--- config.mk ---
export PLATFORM = ihp-sg13g2
export DESIGN_NAME = rgb2raw_bayer_mosaic
export DESIGN_NICKNAME = d
export VERILOG_FILES = /design/src/rtl/raw_rgb_pkg.sv /design/src/rtl/delay_rg.sv /design/src/rtl/rgb2raw_bayer_mosaic.sv
export SDC_FILE = /design/constraint.sdc
export NUM_CORES = 1
export LEC_CHECK = 0
export BUFFER_PORTS_ARGS = -buffer_cell sg13g2_buf_1
export CAP_MARGIN = 20
export CORE_ASPECT_RATIO = 0.7
export CORE_MARGIN = 35
export CORE_UTILIZATION = 61
export DETAILED_ROUTE_END_ITERATION = 16
export HOLD_SLACK_MARGIN = 0.02
export PLACE_DENSITY = 0.87
export SETUP_SLACK_MARGIN = 0.4
export SYNTH_ARGS = -nofsm -noshare
export SYNTH_HDL_FRONTEND = slang
export SYNTH_SLANG_ARGS = --single-unit
--- constraint.sdc ---
create_clock -name clk -period 2.5 [get_ports clk]
set_clock_uncertainty 0.1 [all_clocks]
set_input_delay 0 -clock clk [delete_from_list [all_inputs] [get_ports clk]]
set_output_delay 0 -clock clk [all_outputs]
set_load 0.02 [all_outputs]
--- src/rtl/raw_rgb_pkg.sv ---
// Shared types and defaults for the RGB-to-raw Bayer mosaic path.
// Holds the CFA phase and colour-select enums plus the colour-select rule.
package raw_rgb_pkg;

  typedef enum logic [1:0] {
    RGGB = 2'd0,
    GRBG = 2'd1,
    GBRG = 2'd2,
    BGGR = 2'd3
  } bayer_phase_t;

  typedef enum logic [1:0] {
    SEL_R,
    SEL_G,
    SEL_B
  } colour_sel_t;

  localparam int unsigned DEFAULT_LINE_PIXELS = 1280;
  localparam int unsigned DEFAULT_FRAME_LINES = 720;

  // Even/even picks red, odd/odd picks blue, mixed parity is a green site.
  function automatic colour_sel_t colour_select(input logic line_par, input logic col_par);
    if (!line_par && !col_par) return SEL_R;
    else if (line_par && col_par) return SEL_B;
    else return SEL_G;
  endfunction

endpackage

--- src/rtl/delay_rg.sv ---
// Fixed-depth register delay line for a W-bit bundle of strobes.
// Every stage is cleared by reset so no stale strobe survives a flush.
module delay_rg #(
  parameter int unsigned W = 1,
  parameter int unsigned D = 1
) (
  input  logic         clk,
  input  logic         reset_n,
  input  logic [W-1:0] d,
  output logic [W-1:0] q
);

  logic [D-1:0][W-1:0] stage;

  // NOTE: this is a short strobe pipeline, not a storage array, so every stage is reset.
  always_ff @(posedge clk or negedge reset_n) begin
    if (!reset_n) begin
      stage <= '0;
    end else begin
      stage[0] <= d;
      for (int i = 1; i < int'(D); i++) stage[i] <= stage[i-1];
    end
  end

  assign q = stage[D-1];

endmodule

--- src/rtl/rgb2raw_bayer_mosaic.sv ---
// Converts an RGB pixel stream to a single-sample Bayer raw stream,
// tracking line/column position and flagging line-length and sop/valid errors.
module rgb2raw_bayer_mosaic
  import raw_rgb_pkg::*;
#(
  parameter int unsigned DATA_WIDTH  = 8,
  parameter int unsigned LINE_PIXELS = DEFAULT_LINE_PIXELS,
  parameter int unsigned FRAME_LINES = DEFAULT_FRAME_LINES,
  parameter int unsigned BAYER_PHASE = 0
) (
  input  logic                  clk,
  input  logic                  reset_n,
  input  logic [DATA_WIDTH-1:0] r_data,
  input  logic [DATA_WIDTH-1:0] g_data,
  input  logic [DATA_WIDTH-1:0] b_data,
  input  logic                  rgb_valid,
  input  logic                  rgb_sop,
  input  logic                  rgb_eop,
  output logic [DATA_WIDTH-1:0] raw_data,
  output logic                  raw_valid,
  output logic                  raw_sop,
  output logic                  raw_eop,
  output logic                  frame_done,
  output logic                  err_line_len,
  output logic                  err_protocol
);

  localparam int unsigned COL_W  = $clog2(LINE_PIXELS) + 1;
  localparam int unsigned LINE_W = (FRAME_LINES > 1) ? $clog2(FRAME_LINES) : 1;
  localparam logic [COL_W-1:0]  COL_MAX   = '1;
  localparam logic [LINE_W-1:0] LINE_LAST = LINE_W'(FRAME_LINES - 1);
  localparam bayer_phase_t      PHASE     = bayer_phase_t'(BAYER_PHASE[1:0]);
  localparam logic [1:0]        PHASE_BITS = PHASE;

  typedef enum logic {
    S_WAIT_SOP,
    S_IN_LINE
  } state_t;

  state_t              state_q, state_d;
  logic [COL_W-1:0]    col_q, col_d, col_cur;
  logic [LINE_W-1:0]   line_q, line_d;
  logic                accept, err_proto, err_len, frame_end;
  colour_sel_t         sel;
  logic [DATA_WIDTH-1:0] sel_data, data_q1;

  // NOTE: every signal written here gets a default first so no latch is inferred.
  always_comb begin
    state_d   = state_q;
    col_d     = col_q;
    line_d    = line_q;
    col_cur   = col_q;
    accept    = 1'b0;
    err_proto = 1'b0;
    err_len   = 1'b0;
    frame_end = 1'b0;
    if (rgb_valid) begin
      if (state_q == S_WAIT_SOP && !rgb_sop) begin
        err_proto = 1'b1;
      end else begin
        accept = 1'b1;
        if (rgb_sop) begin
          col_cur = '0;
          if (state_q == S_IN_LINE) begin
            err_proto = 1'b1;
            err_len   = 1'b1;
          end
        end
        col_d = (col_cur == COL_MAX) ? col_cur : col_cur + 1'b1;
        if (rgb_eop) begin
          state_d = S_WAIT_SOP;
          if ((32'(col_cur) + 32'd1) != LINE_PIXELS) err_len = 1'b1;
          if (line_q == LINE_LAST) begin
            line_d    = '0;
            frame_end = 1'b1;
          end else begin
            line_d = line_q + 1'b1;
          end
        end else begin
          state_d = S_IN_LINE;
        end
      end
    end
  end

  always_comb begin
    sel = colour_select(line_q[0] ^ PHASE_BITS[1], col_cur[0] ^ PHASE_BITS[0]);
    unique case (sel)
      SEL_R:   sel_data = r_data;
      SEL_B:   sel_data = b_data;
      default: sel_data = g_data;
    endcase
  end

  // NOTE: sequential state is always assigned non-blocking so all flops update together.
  always_ff @(posedge clk or negedge reset_n) begin
    if (!reset_n) begin
      state_q  <= S_WAIT_SOP;
      col_q    <= '0;
      line_q   <= '0;
      data_q1  <= '0;
      raw_data <= '0;
    end else begin
      state_q  <= state_d;
      col_q    <= col_d;
      line_q   <= line_d;
      // Only accepted pixels load, so the output holds through gaps.
      if (accept) data_q1 <= sel_data;
      raw_data <= data_q1;
    end
  end

  delay_rg #(.W(3), .D(2)) u_strobe_dly (
    .clk     (clk),
    .reset_n (reset_n),
    .d       ({accept, accept & rgb_sop, accept & rgb_eop}),
    .q       ({raw_valid, raw_sop, raw_eop})
  );

  delay_rg #(.W(3), .D(2)) u_flag_dly (
    .clk     (clk),
    .reset_n (reset_n),
    .d       ({frame_end, err_len, err_proto}),
    .q       ({frame_done, err_line_len, err_protocol})
  );

endmodule

# [Word level (Yosys, flattened, before mapping)]
# Cells that the tools add are included.
[word_totals] ff_bits=51 input_bits=29 out_inout_bits=14 word_cells=54
[op_classes] n_addsub=3 eq_ne=4 mux=25 n_bitwise=4 reduce_logical=9
[op_table] operator="$mux W12" count=4
[op_table] operator="$mux W1" count=17
[op_table] operator="$pmux W8 S2" count=1
[op_table] operator="$add A12 B1 Y13 const B" count=1
[op_table] operator="$ne A13 B11 Y1 const B" count=1
[op_table] operator="$add A12 B1 Y12 const B" count=1
[op_table] operator="$eq A12 B12 Y1 const B" count=1
[op_table] operator="$add A10 B1 Y10 const B" count=1
[op_table] operator="$eq A10 B10 Y1 const B" count=1
[op_table] operator="$mux W10" count=1
[op_table] operator="$mux W2" count=2
[op_table] operator="$logic_and A1 B1 Y1" count=3
[op_table] operator="$logic_not A1 Y1" count=3
[op_table] operator="$reduce_and A3 Y1" count=1
[op_table] operator="$and A1 B1 Y1" count=2
[op_table] operator="$eq A2 B2 Y1 const B" count=1
[op_table] operator="$logic_not A2 Y1" count=1
[op_table] operator="$not A1 Y1" count=2
[op_table] operator="$reduce_and A2 Y1" count=1

# [Depth between registers and ports, before layout]
# Gate-level depths: netlist (run 1).
[logic_depth] depth_word=11 ltp_mapped=6 mapped_depth_nobuf=4

# [Modules after synthesis]
# Synthesis (run 1) repeated with hierarchy kept, for this count alone.
[unflattened] cells_unflattened=235 area_unflattened_um2=4328.7
[by_module_without_submodules] module="rgb2raw_bayer_mosaic" instances=1 cells_each=217 area_per_inst_um2=3697.3 seq_area_each_um2=1910.6
[by_module_without_submodules] module="delay_rg" instances=2 cells_each=9 area_per_inst_um2=315.7 seq_area_each_um2=293.9

# [Least setup slack after synthesis (run 1)]
# No wires, ideal clock.
[synth_path] path_type="reg2reg" start="register line_q[0]" end="register line_q[9]" setup_time_ps=127 t_arrival_ps=879 t_required_ps=2273 path_slack_ps=1395 path_stages_with_launch=6 path_buffers=1 period_less_slack_ps=1105 path_cell_list="dfrbpq_1 -> buf_8 -> nand4_1 -> or3_1 -> nor4_1 -> nor4_1"
[synth_between] elab_chain_len=2 elab_cells_between_ends=3 classes_between="add/sub: 1; eq/ne: 1; mux: 1"
[synth_lines] item="start, declared" line_no="rgb2raw_bayer_mosaic.sv:42" rtl="logic [LINE_W-1:0] line_q, line_d;"
[synth_lines] item="start signal, assigned" line_no="rgb2raw_bayer_mosaic.sv:106" rtl="line_q <= line_d;"
[synth_lines] item="$add A10 B1 Y10 / $eq A10 B10 Y1 (equally long branches)" line_no="rgb2raw_bayer_mosaic.sv:77, rgb2raw_bayer_mosaic.sv:73"
[synth_lines] item="$mux W10 (*)" line_no="rgb2raw_bayer_mosaic.sv:73" rtl="if (line_q == LINE_LAST) begin"
# Mark *: on every way between the ends. The rest lies on a longest branch, timed or not.
# A chain may end at the register's enable or synchronous reset.

# [Worst setup path after layout (run 1)]
[layout_path] start="register col_q[0]" end="register data_q1[6]"
[layout_between] elab_chain_len=10 elab_cells_between_ends=13 classes_between="eq/ne: 1; mux: 8; reduce/logical: 4"
[layout_lines] item="start, declared" line_no="rgb2raw_bayer_mosaic.sv:41" rtl="logic [COL_W-1:0] col_q, col_d, col_cur;"
[layout_lines] item="start signal, assigned" line_no="rgb2raw_bayer_mosaic.sv:105" rtl="col_q <= col_d;"
[layout_lines] item="$mux W12" line_no="rgb2raw_bayer_mosaic.sv:62" rtl="if (rgb_sop) begin"
[layout_lines] item="$mux W12" line_no="rgb2raw_bayer_mosaic.sv:58" rtl="if (state_q == S_WAIT_SOP && !rgb_sop) begin"
[layout_lines] item="$mux W12" line_no="rgb2raw_bayer_mosaic.sv:57" rtl="if (rgb_valid) begin"
[layout_lines] item="$mux W1" line_no="rgb2raw_bayer_mosaic.sv:58"
[layout_lines] item="$mux W1 (*)" line_no="rgb2raw_bayer_mosaic.sv:57"
[layout_lines] item="$logic_and A1 B1 Y1 / $logic_not A1 Y1 (equally long branches)" line_no="raw_rgb_pkg.sv:24, raw_rgb_pkg.sv:23"
[layout_lines] item="$mux W2 / $logic_and A1 B1 Y1 (equally long branches)" line_no="raw_rgb_pkg.sv:24, raw_rgb_pkg.sv:23"
[layout_lines] item="$mux W2 (*)" line_no="raw_rgb_pkg.sv:23" rtl="if (!line_par && !col_par) return SEL_R;"
[layout_lines] item="$eq A2 B2 Y1 / $logic_not A2 Y1 (equally long branches)" line_no="rgb2raw_bayer_mosaic.sv:88" rtl="unique case (sel)"
[layout_lines] item="$pmux W8 S2 (*)" line_no="rgb2raw_bayer_mosaic.sv:88"
[layout_lines] item="end signal, assigned" line_no="rgb2raw_bayer_mosaic.sv:108" rtl="if (accept) data_q1 <= sel_data;"
[layout_lines] item="end, declared" line_no="rgb2raw_bayer_mosaic.sv:45" rtl="logic [DATA_WIDTH-1:0] sel_data, data_q1;"
# Mark *: on every way between the ends. The rest lies on a longest branch, timed or not. The select of a mux whose other input is x is not followed.

==> flow_summary.toml, run 1 <==
[finish]
seqCellArea_sq_um = 2500
multi_input_area_sq_um = 1870
n_antenna_cell = 0
fillers = 273
final_layout_size_suffix_gt1_share_pct = 3.51
nets = 368
area_growth_pct = 16.5
final_area_sq_um = 5330
instances_no_fill = 342

[clock_network]
clk_latency_ns = 0.23
clk_pin_slew_ns = 0.05
cts_max_level = 3
cts_buffers = 9
cts_buffer_depth = 2
cts_tree = "built"
cts_setup_buffers = 0
clkSinkCount = 51
ctsRootBufferMaster = "buf_4"

[global_routing]
grt_pass1_wl_um = 14300
grt_pass1_vias = 2217
antenna_found_initial = 0
grt_max_degree = 9
grt.total_usage_pct = 4.99
overflow = 0

[power_and_ir_drop]
p_per_area_nw_per_um2 = 446
leakagePower_nw = 143
ir_drop_mv = 8.21

[timing]
tightest_slew_ns = 0.379
slew_violations = 0
slew_headroom_pct = 84.9
rsz0062_at_grt = "false"
setup_viol = 0
drv_fanout = 0
tns_ns = 0
finalHoldViolCount = 0
setup_ws_ns = 0.514
finalCriticalPeriod_ns = 1.99
max_freq_mhz = 504
finalCritPeriodShare_pct = 79.4

[worst_setup_path]
path_buf_inv = 6
worstRegToRegCells = 9
cp.arrival_ns = 2.01
startpoint_type = "flop"
slowest_stage = "dlygate4sd3_1"
worstSetupPathType = "flop to flop"
crit_required_ns = 2.52
max_stage_delay_ns = 0.41
regToRegStartpoint = "col_q[0]"
critPathMostFrequentCell = "buf_1"
critPathMaxFanout = 8
worstSetupEndpointType = "flop"
timing.critical_path.cells = "buf_1 -> buf_1 -> buf_1 -> buf_1 -> buf_1 -> a22oi_1 -> nand3b_1 -> dlygate4sd3_1 -> mux2_1"
reg2reg_to = "data_q1[6]"
crit_family = "buffers and inverters"
reg2reg_slack_ns = 0.51

[yosys]
synth_top_area_cell = "dfrbpq_1"
yosysTopAreaCellShare_pct = 54.6
synth_area_leaders = "dfrbpq_1 (55%), nand2_1 (5.1%), nand4_1 (5.0%)"
yosysWarnings = 1
ys_seq_elements = 51
yosysSeqAreaShare_pct = 54.6
synth.avg_cell_area_sq_um = 17.6
ys.flop_type = "dfrbpq_1"
syn_nets = 289
synthDistinctLibCells = 29
syn_inst = 260
netlist_area_sq_um = 4570

[route]
dr_wl_metal3_um = 4010
ant_nets = 0
avgRoutedWirePerCell_um = 27.1
wl_um = 9280
dr.pass1.iters = 4
metal2_length_um = 4850
wl_metal4_um = 419
drt-initial-drc-count = 131
routed-via-count = 2263
vias_per_cell = 6.62
drc_errors = 0

[placement]
placement.cell_area_sq_um = 4940
post-dp-hpwl_um = 7080
place_inst = 314
dpl_worst_slack_ns = 0.969
io_buffers = 42
gp_congestion = 0.509

[die]
ioPinCount = 43
core_area_sq_um = 7020
row_count = 18
die_y_um = 142
tapCellCount = 0
die_x_um = 173
die_area_sq_um = 24700
initial_utilization_pct = 65.1

[hold_path]
hold_depth = 4
hp-start = "b_data[3]"
whs_endpoint = "data_q1[3]"
hp-class = "input pin to flop"

[job]
maxCapViolations = 0

[status]
status = "finished clean"
-- registers in the layout (all words and copies together), names as in the netlist --
signal              flops
u_strobe_dly.stage      3
u_flag_dly.q            3
line_q                 10
u_strobe_dly.q          3
state_q                 1
col_q                  12
raw_data                8
u_flag_dly.stage        3
data_q1                 8
-- worst register-to-register path: stages, from the launching register on --
cell           delay (ns)
dfrbpq_1             0.25
buf_1                0.14
buf_1                0.15
buf_1                0.15
buf_1                0.14
buf_1                0.20
a22oi_1              0.11
nand3b_1             0.12
dlygate4sd3_1        0.41
mux2_1               0.11
-- cell usage in the layout (no fill, tap or decap), drive strengths merged --
cell	instances
buf	78
dfrbpq	51
nand2	32
nand4	21
inv	18
o21ai	14
nand3	14
dlygate4sd3	14
nor4	11
nand3b	9
nand2b	9
nor3	9
nor2	8
a21oi	8
a22oi	8
mux2	8
a21o	6
or4	5
and2	4
xnor2	4
a221oi	3
nor2b	2
or3	2
xor2	2
or2	1
and3	1
-- synth_stat cells (5+ instances only) --
| cell | n |
|---|---|
| or4_1 | 5 |
| dfrbpq_1 | 51 |
| mux2_1 | 8 |
| nor4_1 | 11 |
| nand3_1 | 14 |
| nor3_1 | 7 |
| inv_1 | 12 |
| nand2_1 | 32 |
| nand2b_1 | 9 |
| a21oi_1 | 8 |
| o21ai_1 | 14 |
| a22oi_1 | 8 |
| nor2_1 | 8 |
| nand4_1 | 21 |
| nand3b_1 | 9 |
| buf_1 | 11 |
| a21o_1 | 6 |
-- area by class of cell --
type | instances | area share (%)
clock buffers | 9 | 2.45
flip-flops and latches | 51 | 46.9
inverters | 13 | 1.36
repair buffers | 83 | 13.7
clock inverters | 5 | 0.511
multi-input cells | 181 | 35.1
-- how the worst max path moves through the flow --
stage               depth (start not counted)         end      start
global route                                9  data_q1[6]   col_q[0]
finish                                      9  data_q1[6]   col_q[0]
global placement                            5   line_q[9]    state_q
detailed placement                          8  data_q1[6]   col_q[0]
floorplan                                   5   line_q[9]  line_q[0]
CTS                                         9  data_q1[7]   col_q[0]
-- stage by stage --
step                utilization, %  total power (W)  hold WS (ns)
floorplan                        -          0.00186       -0.0145
global placement              70.4          0.00199        0.0840
detailed placement            70.4          0.00203        0.0842
CTS                           75.9          0.00238        0.0214
global route                  75.9          0.00248        0.0218
finish                        75.9          0.00237        0.0298
-- layer usage --
metal | share of wire, % | GRT usage, %
Metal3 | 43 | 7.84
Metal5 | 0.054 | 0
Metal2 | 52 | 12.7
Metal4 | 4.5 | 0.0723
-- logic make-up (layout without fill, tap and decap cells) --
| group | after synthesis | count (layout) | synth area share, % |
|---|---|---|---|
| buffers and inverters | 28 | 110 | 4.44 |
| AO/OA/AOI/OAI | 39 | 39 | 8.88 |
| multiplexers | 8 | 8 | 3.17 |
| XOR/XNOR | 6 | 6 | 1.90 |
| AND/OR/NAND/NOR | 128 | 128 | 26.9 |
| flip-flops | 51 | 51 | 54.6 |
-- report_power, final --
group          internal, W  switching [W]  total [W]
combinational     0.000248       0.000290   0.000538
clock             0.000139       0.000174   0.000312
sequential         0.00142       0.000109    0.00152
-- timing repair --
action | CTS | global route
hold buffers | 14 | 0
resized for setup | 0 | 0
hold endpoints to repair | 14 | 0
Note: power is estimated with default switching activity, not from simulation.
==> run 2, diff against run 1 <==
--- a/config.mk
+++ b/config.mk
@@ -9,10 +9,10 @@
 export CAP_MARGIN = 20
 export CORE_ASPECT_RATIO = 0.7
 export CORE_MARGIN = 35
-export CORE_UTILIZATION = 61
+export CORE_UTILIZATION = 56
 export DETAILED_ROUTE_END_ITERATION = 16
 export HOLD_SLACK_MARGIN = 0.02
-export PLACE_DENSITY = 0.87
+export PLACE_DENSITY = 0.81
 export SETUP_SLACK_MARGIN = 0.4
 export SYNTH_ARGS = -nofsm -noshare
 export SYNTH_HDL_FRONTEND = slang
==> constraint.sdc (replaced) <==
create_clock -name clk -period 2.05 [get_ports clk]
set_clock_uncertainty 0.1 [all_clocks]
set_input_delay 0 -clock clk [delete_from_list [all_inputs] [get_ports clk]]
set_output_delay 0 -clock clk [all_outputs]
set_load 0.02 [all_outputs]
==> run 2 against run 1 <==
Compared with the run above:
- clock-buffer cell count stayed put
- hold slack improved by 0.024 ns
- total power up 21%
- sequential power grew 22%
- critical endpoint is now data_q1[2]
- non-clock buffer count increased by 8
- largest power group unchanged
- critical path depth did not move
- sequential share of layout area shrank 1.0 points
- highest routed layer is now Metal4
- global-route usage is 0.15 points lower
- sequential cell count unchanged
- first-iteration DRC count rose by 31%
- setup slack lost 0.061 ns
- core utilization down 5.3 points
==> flow_summary.toml, run 2 (synthesized netlist as in run 1, its figures left out) <==
[global_routing]
grt_pass1_wl_um = 14400
overflow = 0
antenna_found_initial = 0
grt_max_degree = 9
grt.total_usage_pct = 4.85
grt_pass1_vias = 2233

[finish]
area_growth_pct = 19.2
final_area_sq_um = 5450
n_antenna_cell = 0
largest_reg_flops = 12
final_cell_mix = "buf_1 (67), dfrbpq_1 (51), nand2_1 (32)"
final_layout_size_suffix_gt1_share_pct = 4.57
instances_no_fill = 350
largest-register = "col_q"
multi_input_area_sq_um = 1870
layout_commonest_cell = "buf_1"
top_regs = "col_q: 12 flops, line_q: 10 flops"
nets = 376
seqCellArea_sq_um = 2500
fillers = 337

[worst_setup_path]
crit_required_ns = 2.07
worstSetupEndpointType = "flop"
critPathMaxFanout = 8
startpoint_type = "input pin"
worstSetupPathType = "input pin to flop"
cp.arrival_ns = 1.61

[clock_network]
clk_latency_ns = 0.23
cts_buffers = 9
cts_tree = "built"
cts_max_level = 3
clkSinkCount = 51
clk_pin_slew_ns = 0.05
cts_buffer_depth = 2
ctsRootBufferMaster = "buf_4"

[hold_path]
hp-class = "input pin to flop"

[timing]
finalHoldViolCount = 0
slew_headroom_pct = 84.9
finalCritPeriodShare_pct = 77.9
tns_ns = 0
slew_violations = 0
drv_fanout = 0
rsz0062_at_grt = "true"
setup_viol = 0
max_freq_mhz = 626
finalCriticalPeriod_ns = 1.60
tightest_slew_ns = 0.378

[placement]
placement.cell_area_sq_um = 4960
post-dp-hpwl_um = 6870
place_inst = 316
gp_congestion = 0.501
io_buffers = 42

[route]
ant_nets = 0
dr.pass1.iters = 4
routed-via-count = 2249
vias_per_cell = 6.43
wl_um = 9290
drt-initial-drc-count = 171
drc_errors = 0
avgRoutedWirePerCell_um = 26.5

[power_and_ir_drop]
ir_drop_mv = 5.49
p_per_area_nw_per_um2 = 528
leakagePower_nw = 178

[job]
maxCapViolations = 0

[die]
core_area_sq_um = 7720
ioPinCount = 43
initial_utilization_pct = 59.2
row_count = 19
die_y_um = 146
die_area_sq_um = 25900
tapCellCount = 0
die_x_um = 178

[status]
status = "finished clean"
## run 2: cell count changes in the layout (fill, tap and decap cells not counted)
| cell | previous run | this run |
|---|---|---|
| dlygate4sd3_1 | 14 | 20 |
| buf_1 | 69 | 67 |
| buf_2 | 0 | 4 |
## run 2: worst paths after layout
check,from,end,slack [ns],depth (start not counted)
setup reg to reg,line_q[0],data_q1[3],0.51,7
hold reg to reg,u_strobe_dly.stage[2],u_strobe_dly.q[2],0.10,0
max in group asynchronous,reset_n,u_strobe_dly.stage[2],0.93,5
min in group asynchronous,reset_n,data_q1[7],0.32,2
setup / recovery,rgb_sop,data_q1[2],0.45,9
hold / removal,g_data[0],data_q1[0],0.05,4
## run 2: layer usage
layer | track usage [%] | part of all wire (%) | routed length [um]
Metal4 | 0 | 5.2 | 481
Metal5 | 0 | 0 | 0
Metal2 | 12.6 | 53 | 4890
Metal3 | 7.27 | 42 | 3910
## run 2: cell type report
class	instances	share of cell area, %
multi-input cells	181	34.3
flip-flops and latches	51	45.9
clock inverters	5	0.500
inverters	13	1.33
repair buffers	91	15.6
clock buffers	9	2.40
## run 2: where the power goes
part	switching, W	total, W	internal (W)
logic	0.000337	0.000631	0.000295
registers	0.000138	0.00186	0.00173
clock network	0.000211	0.000380	0.000169
total	0.000685	0.00288	0.00219
## run 2: critical path, stage by stage
cell and delay, ns:
dlygate4sd3_1 0.36, buf_1 0.15, nand2_1 0.10, buf_1 0.16, buf_1 0.16, a22oi_1 0.09
nand3b_1 0.10, dlygate4sd3_1 0.39, mux2_1 0.11
## run 2: repair_timing
item | in CTS | in global routing
hold endpoints to repair | 23 | 0
gates resized for setup | 0 | 2
setup buffers | 0 | 0
endpoints found under the setup margin | 0 | 2
hold buffers | 20 | 0
## run 2: metrics by stage
| step | hold slack, ns | power, W | utilization, % | setup slack (ns) |
|---|---|---|---|---|
| 2_1_floorplan | -0.0145 | 0.00227 | - | 0.945 |
| 3_3_place_gp | 0.0837 | 0.00243 | 64.2 | 0.674 |
| 3_5_place_dp | 0.0842 | 0.00246 | 64.2 | 0.592 |
| 4_1_cts | 0.0293 | 0.00288 | 70.5 | 0.462 |
| 5_1_grt | 0.0479 | 0.00300 | 70.6 | 0.376 |
| 6_report | 0.0539 | 0.00288 | 70.6 | 0.453 |
==> run 3, diff against run 2 <==
--- a/config.mk
+++ b/config.mk
@@ -9,10 +9,10 @@
 export CAP_MARGIN = 20
 export CORE_ASPECT_RATIO = 0.7
 export CORE_MARGIN = 35
-export CORE_UTILIZATION = 56
+export CORE_UTILIZATION = 51
 export DETAILED_ROUTE_END_ITERATION = 16
 export HOLD_SLACK_MARGIN = 0.02
-export PLACE_DENSITY = 0.81
+export PLACE_DENSITY = 0.78
 export SETUP_SLACK_MARGIN = 0.4
 export SYNTH_ARGS = -nofsm -noshare
 export SYNTH_HDL_FRONTEND = slang
==> constraint.sdc (replaced) <==
create_clock -name clk -period 1.3 [get_ports clk]
set_clock_uncertainty 0.1 [all_clocks]
set_input_delay 0 -clock clk [delete_from_list [all_inputs] [get_ports clk]]
set_output_delay 0 -clock clk [all_outputs]
set_load 0.02 [all_outputs]
==> run 3 against run 2 <==
Compared with the run above:
- routed wire length up 33%
- register-to-register slack worse by 0.42 ns
- global-route usage up 0.48 points
- clock power up 66%
- total power up 81%
- non-clock buffer count up 55
- largest cell class unchanged
- clock-buffer cell count up 2
- sequential cell count unchanged
- via count up 23%
- setup slack worse by 0.37 ns
==> flow_summary.toml, run 3 (synthesized netlist as in run 1, its figures left out) <==
[global_routing]
grt_pass1_vias = 2578
grt.total_usage_pct = 5.32
grt_max_degree = 9
antenna_found_initial = 0
grt_pass1_wl_um = 17000
overflow = 0

[finish]
n_antenna_cell = 0
largest-register = "col_q"
largest_reg_flops = 12
layout_commonest_cell = "buf_1"
final_cell_mix = "buf_1 (97), dfrbpq_1 (36), nand2_1 (28)"
area_growth_pct = 40.9
final_layout_size_suffix_gt1_share_pct = 21.6
nets = 431
fillers = 320
top_regs = "col_q: 12 flops, line_q: 10 flops"

[timing]
rsz0062_at_grt = "true"
tns_ns = 0
finalCriticalPeriod_ns = 1.21
drv_fanout = 0
max_freq_mhz = 823
setup_viol = 0
whs_ns = 0.0327
slew_violations = 0
finalHoldViolCount = 0
finalCritPeriodShare_pct = 93.5
slew_headroom_pct = 90.4
tightest_slew_ns = 0.240

[die]
ioPinCount = 43
initial_utilization_pct = 53.6
tapCellCount = 0
die_y_um = 149
die_x_um = 183
die_area_sq_um = 27300
core_area_sq_um = 8530
row_count = 20

[job]
maxCapViolations = 0

[clock_network]
clkSinkCount = 51
cts_buffers = 9
ctsRootBufferMaster = "buf_4"
cts_buffer_depth = 2
cts_tree = "built"
clk_pin_slew_ns = 0.05
cts_max_level = 3
clk_latency_ns = 0.24

[route]
dr_wl_metal3_um = 4980
ant_nets = 0
dr.pass1.iters = 5
metal2_length_um = 6110
wl_um = 12300
routed-via-count = 2757
vias_per_cell = 6.77
drt-initial-drc-count = 301
drc_errors = 0
wl_metal4_um = 1130
avgRoutedWirePerCell_um = 30.2

[power_and_ir_drop]
leakagePower_nw = 190
p_per_area_nw_per_um2 = 808
pwr-share-seq_pct = 56.9
ir_drop_mv = 8.02
power_frac_clock_pct = 12.1
internal_power_w = 0.00388
p_sw_w = 0.00133
pwr-share-comb_pct = 31.0
p_sw_share_pct = 25.5

[worst_setup_path]
reg2reg_slack_ns = 0.09
critPathMaxFanout = 5
regToRegStartpoint = "state_q"
startpoint_type = "flop"
reg2reg_to = "u_flag_dly.stage[2]"
worstSetupEndpointType = "flop"
worstSetupPathType = "flop to flop"
crit_required_ns = 1.31
worstRegToRegCells = 7
cp.arrival_ns = 1.23

[placement]
gp_congestion = 0.492
io_buffers = 42
post-dp-hpwl_um = 7340

[hold_path]
hp-class = "input pin to flop"
hold_depth = 4
hp-start = "b_data[0]"
whs_endpoint = "data_q1[0]"

[status]
status = "finished clean"
==> run 3: cell count changes in the layout (fill, tap and decap cells not counted), sizes merged <==
cell / previous run / this run
dlygate4sd3: 20 / 12
buf: 80 / 145
==> run 3: stage by stage <==
stage | utilization [%] | setup WS (ns) | std cells | total power (W) | instance area, sq um
floorplan | - | 0.217 | 260 | 0.00363 | 4700
global placement | 60.4 | 0.168 | 329 | 0.00391 | 5150
detailed placement | 60.4 | 0.108 | 329 | 0.00396 | 5150
CTS | 72.9 | 0.248 | 399 | 0.00500 | 6220
global route | 75.6 | 0.0444 | 407 | 0.00540 | 6440
finish | 75.6 | 0.0851 | 407 | 0.00521 | 6440
==> run 3: power by group through the flow <==
| stage | clock, W | sequential, W | combinational [W] |
|---|---|---|---|
| CTS | 0.000631 | 0.00293 | 0.00144 |
| floorplan | 0 | 0.00299 | 0.000643 |
| global route | 0.000695 | 0.00299 | 0.00172 |
| global placement | 0 | 0.00296 | 0.000952 |
| finish | 0.000630 | 0.00296 | 0.00162 |
| detailed placement | 0 | 0.00299 | 0.000975 |
==> run 3: layer usage <==
layer	GRT usage [%]	part of all wire (%)	up-vias
Metal1	-	-	1277
Metal2	13.7	50	1267
Metal3	8.20	40	202
Metal4	0	9.1	11
Metal5	0	0.75	-
==> run 3: worst max path at each step <==
stage	start	to
detailed placement	col_q[0]	col_q[10]
finish	state_q	u_flag_dly.stage[2]
global placement	line_q[0]	data_q1[0]
global route	state_q	line_q[6]
floorplan	line_q[0]	line_q[4]
CTS	state_q	line_q[4]
==> run 3: what timing repair did <==
| item | 4_1_cts | 5_1_grt |
|---|---|---|
| endpoints found under the hold margin | 11 | 0 |
| setup buffers | 42 | 8 |
| pin swaps | 23 | 26 |
| setup endpoints to repair | 35 | 35 |
| hold buffers | 12 | 0 |
| gates resized for setup | 58 | 22 |
==> run 3: layout make-up <==
| class | instances | area [sq um] | area share (%) |
|---|---|---|---|
| multi-input combinational | 181 | 2010 | 31.3 |
| timing repair buffer | 146 | 1650 | 25.7 |
| clock inverter | 5 | 27.2 | 0.422 |
| clock buffer | 11 | 145 | 2.25 |
| inverter | 13 | 78.0 | 1.21 |
| sequential | 51 | 2530 | 39.2 |
==> run 3: critical path, cell delays in order (launching register included) <==
cell	delay, ns
dfrbpq_2	0.21
o21ai_1	0.13
buf_2	0.16
buf_8	0.09
nor3_2	0.12
buf_2	0.12
buf_1	0.08
and2_1	0.08
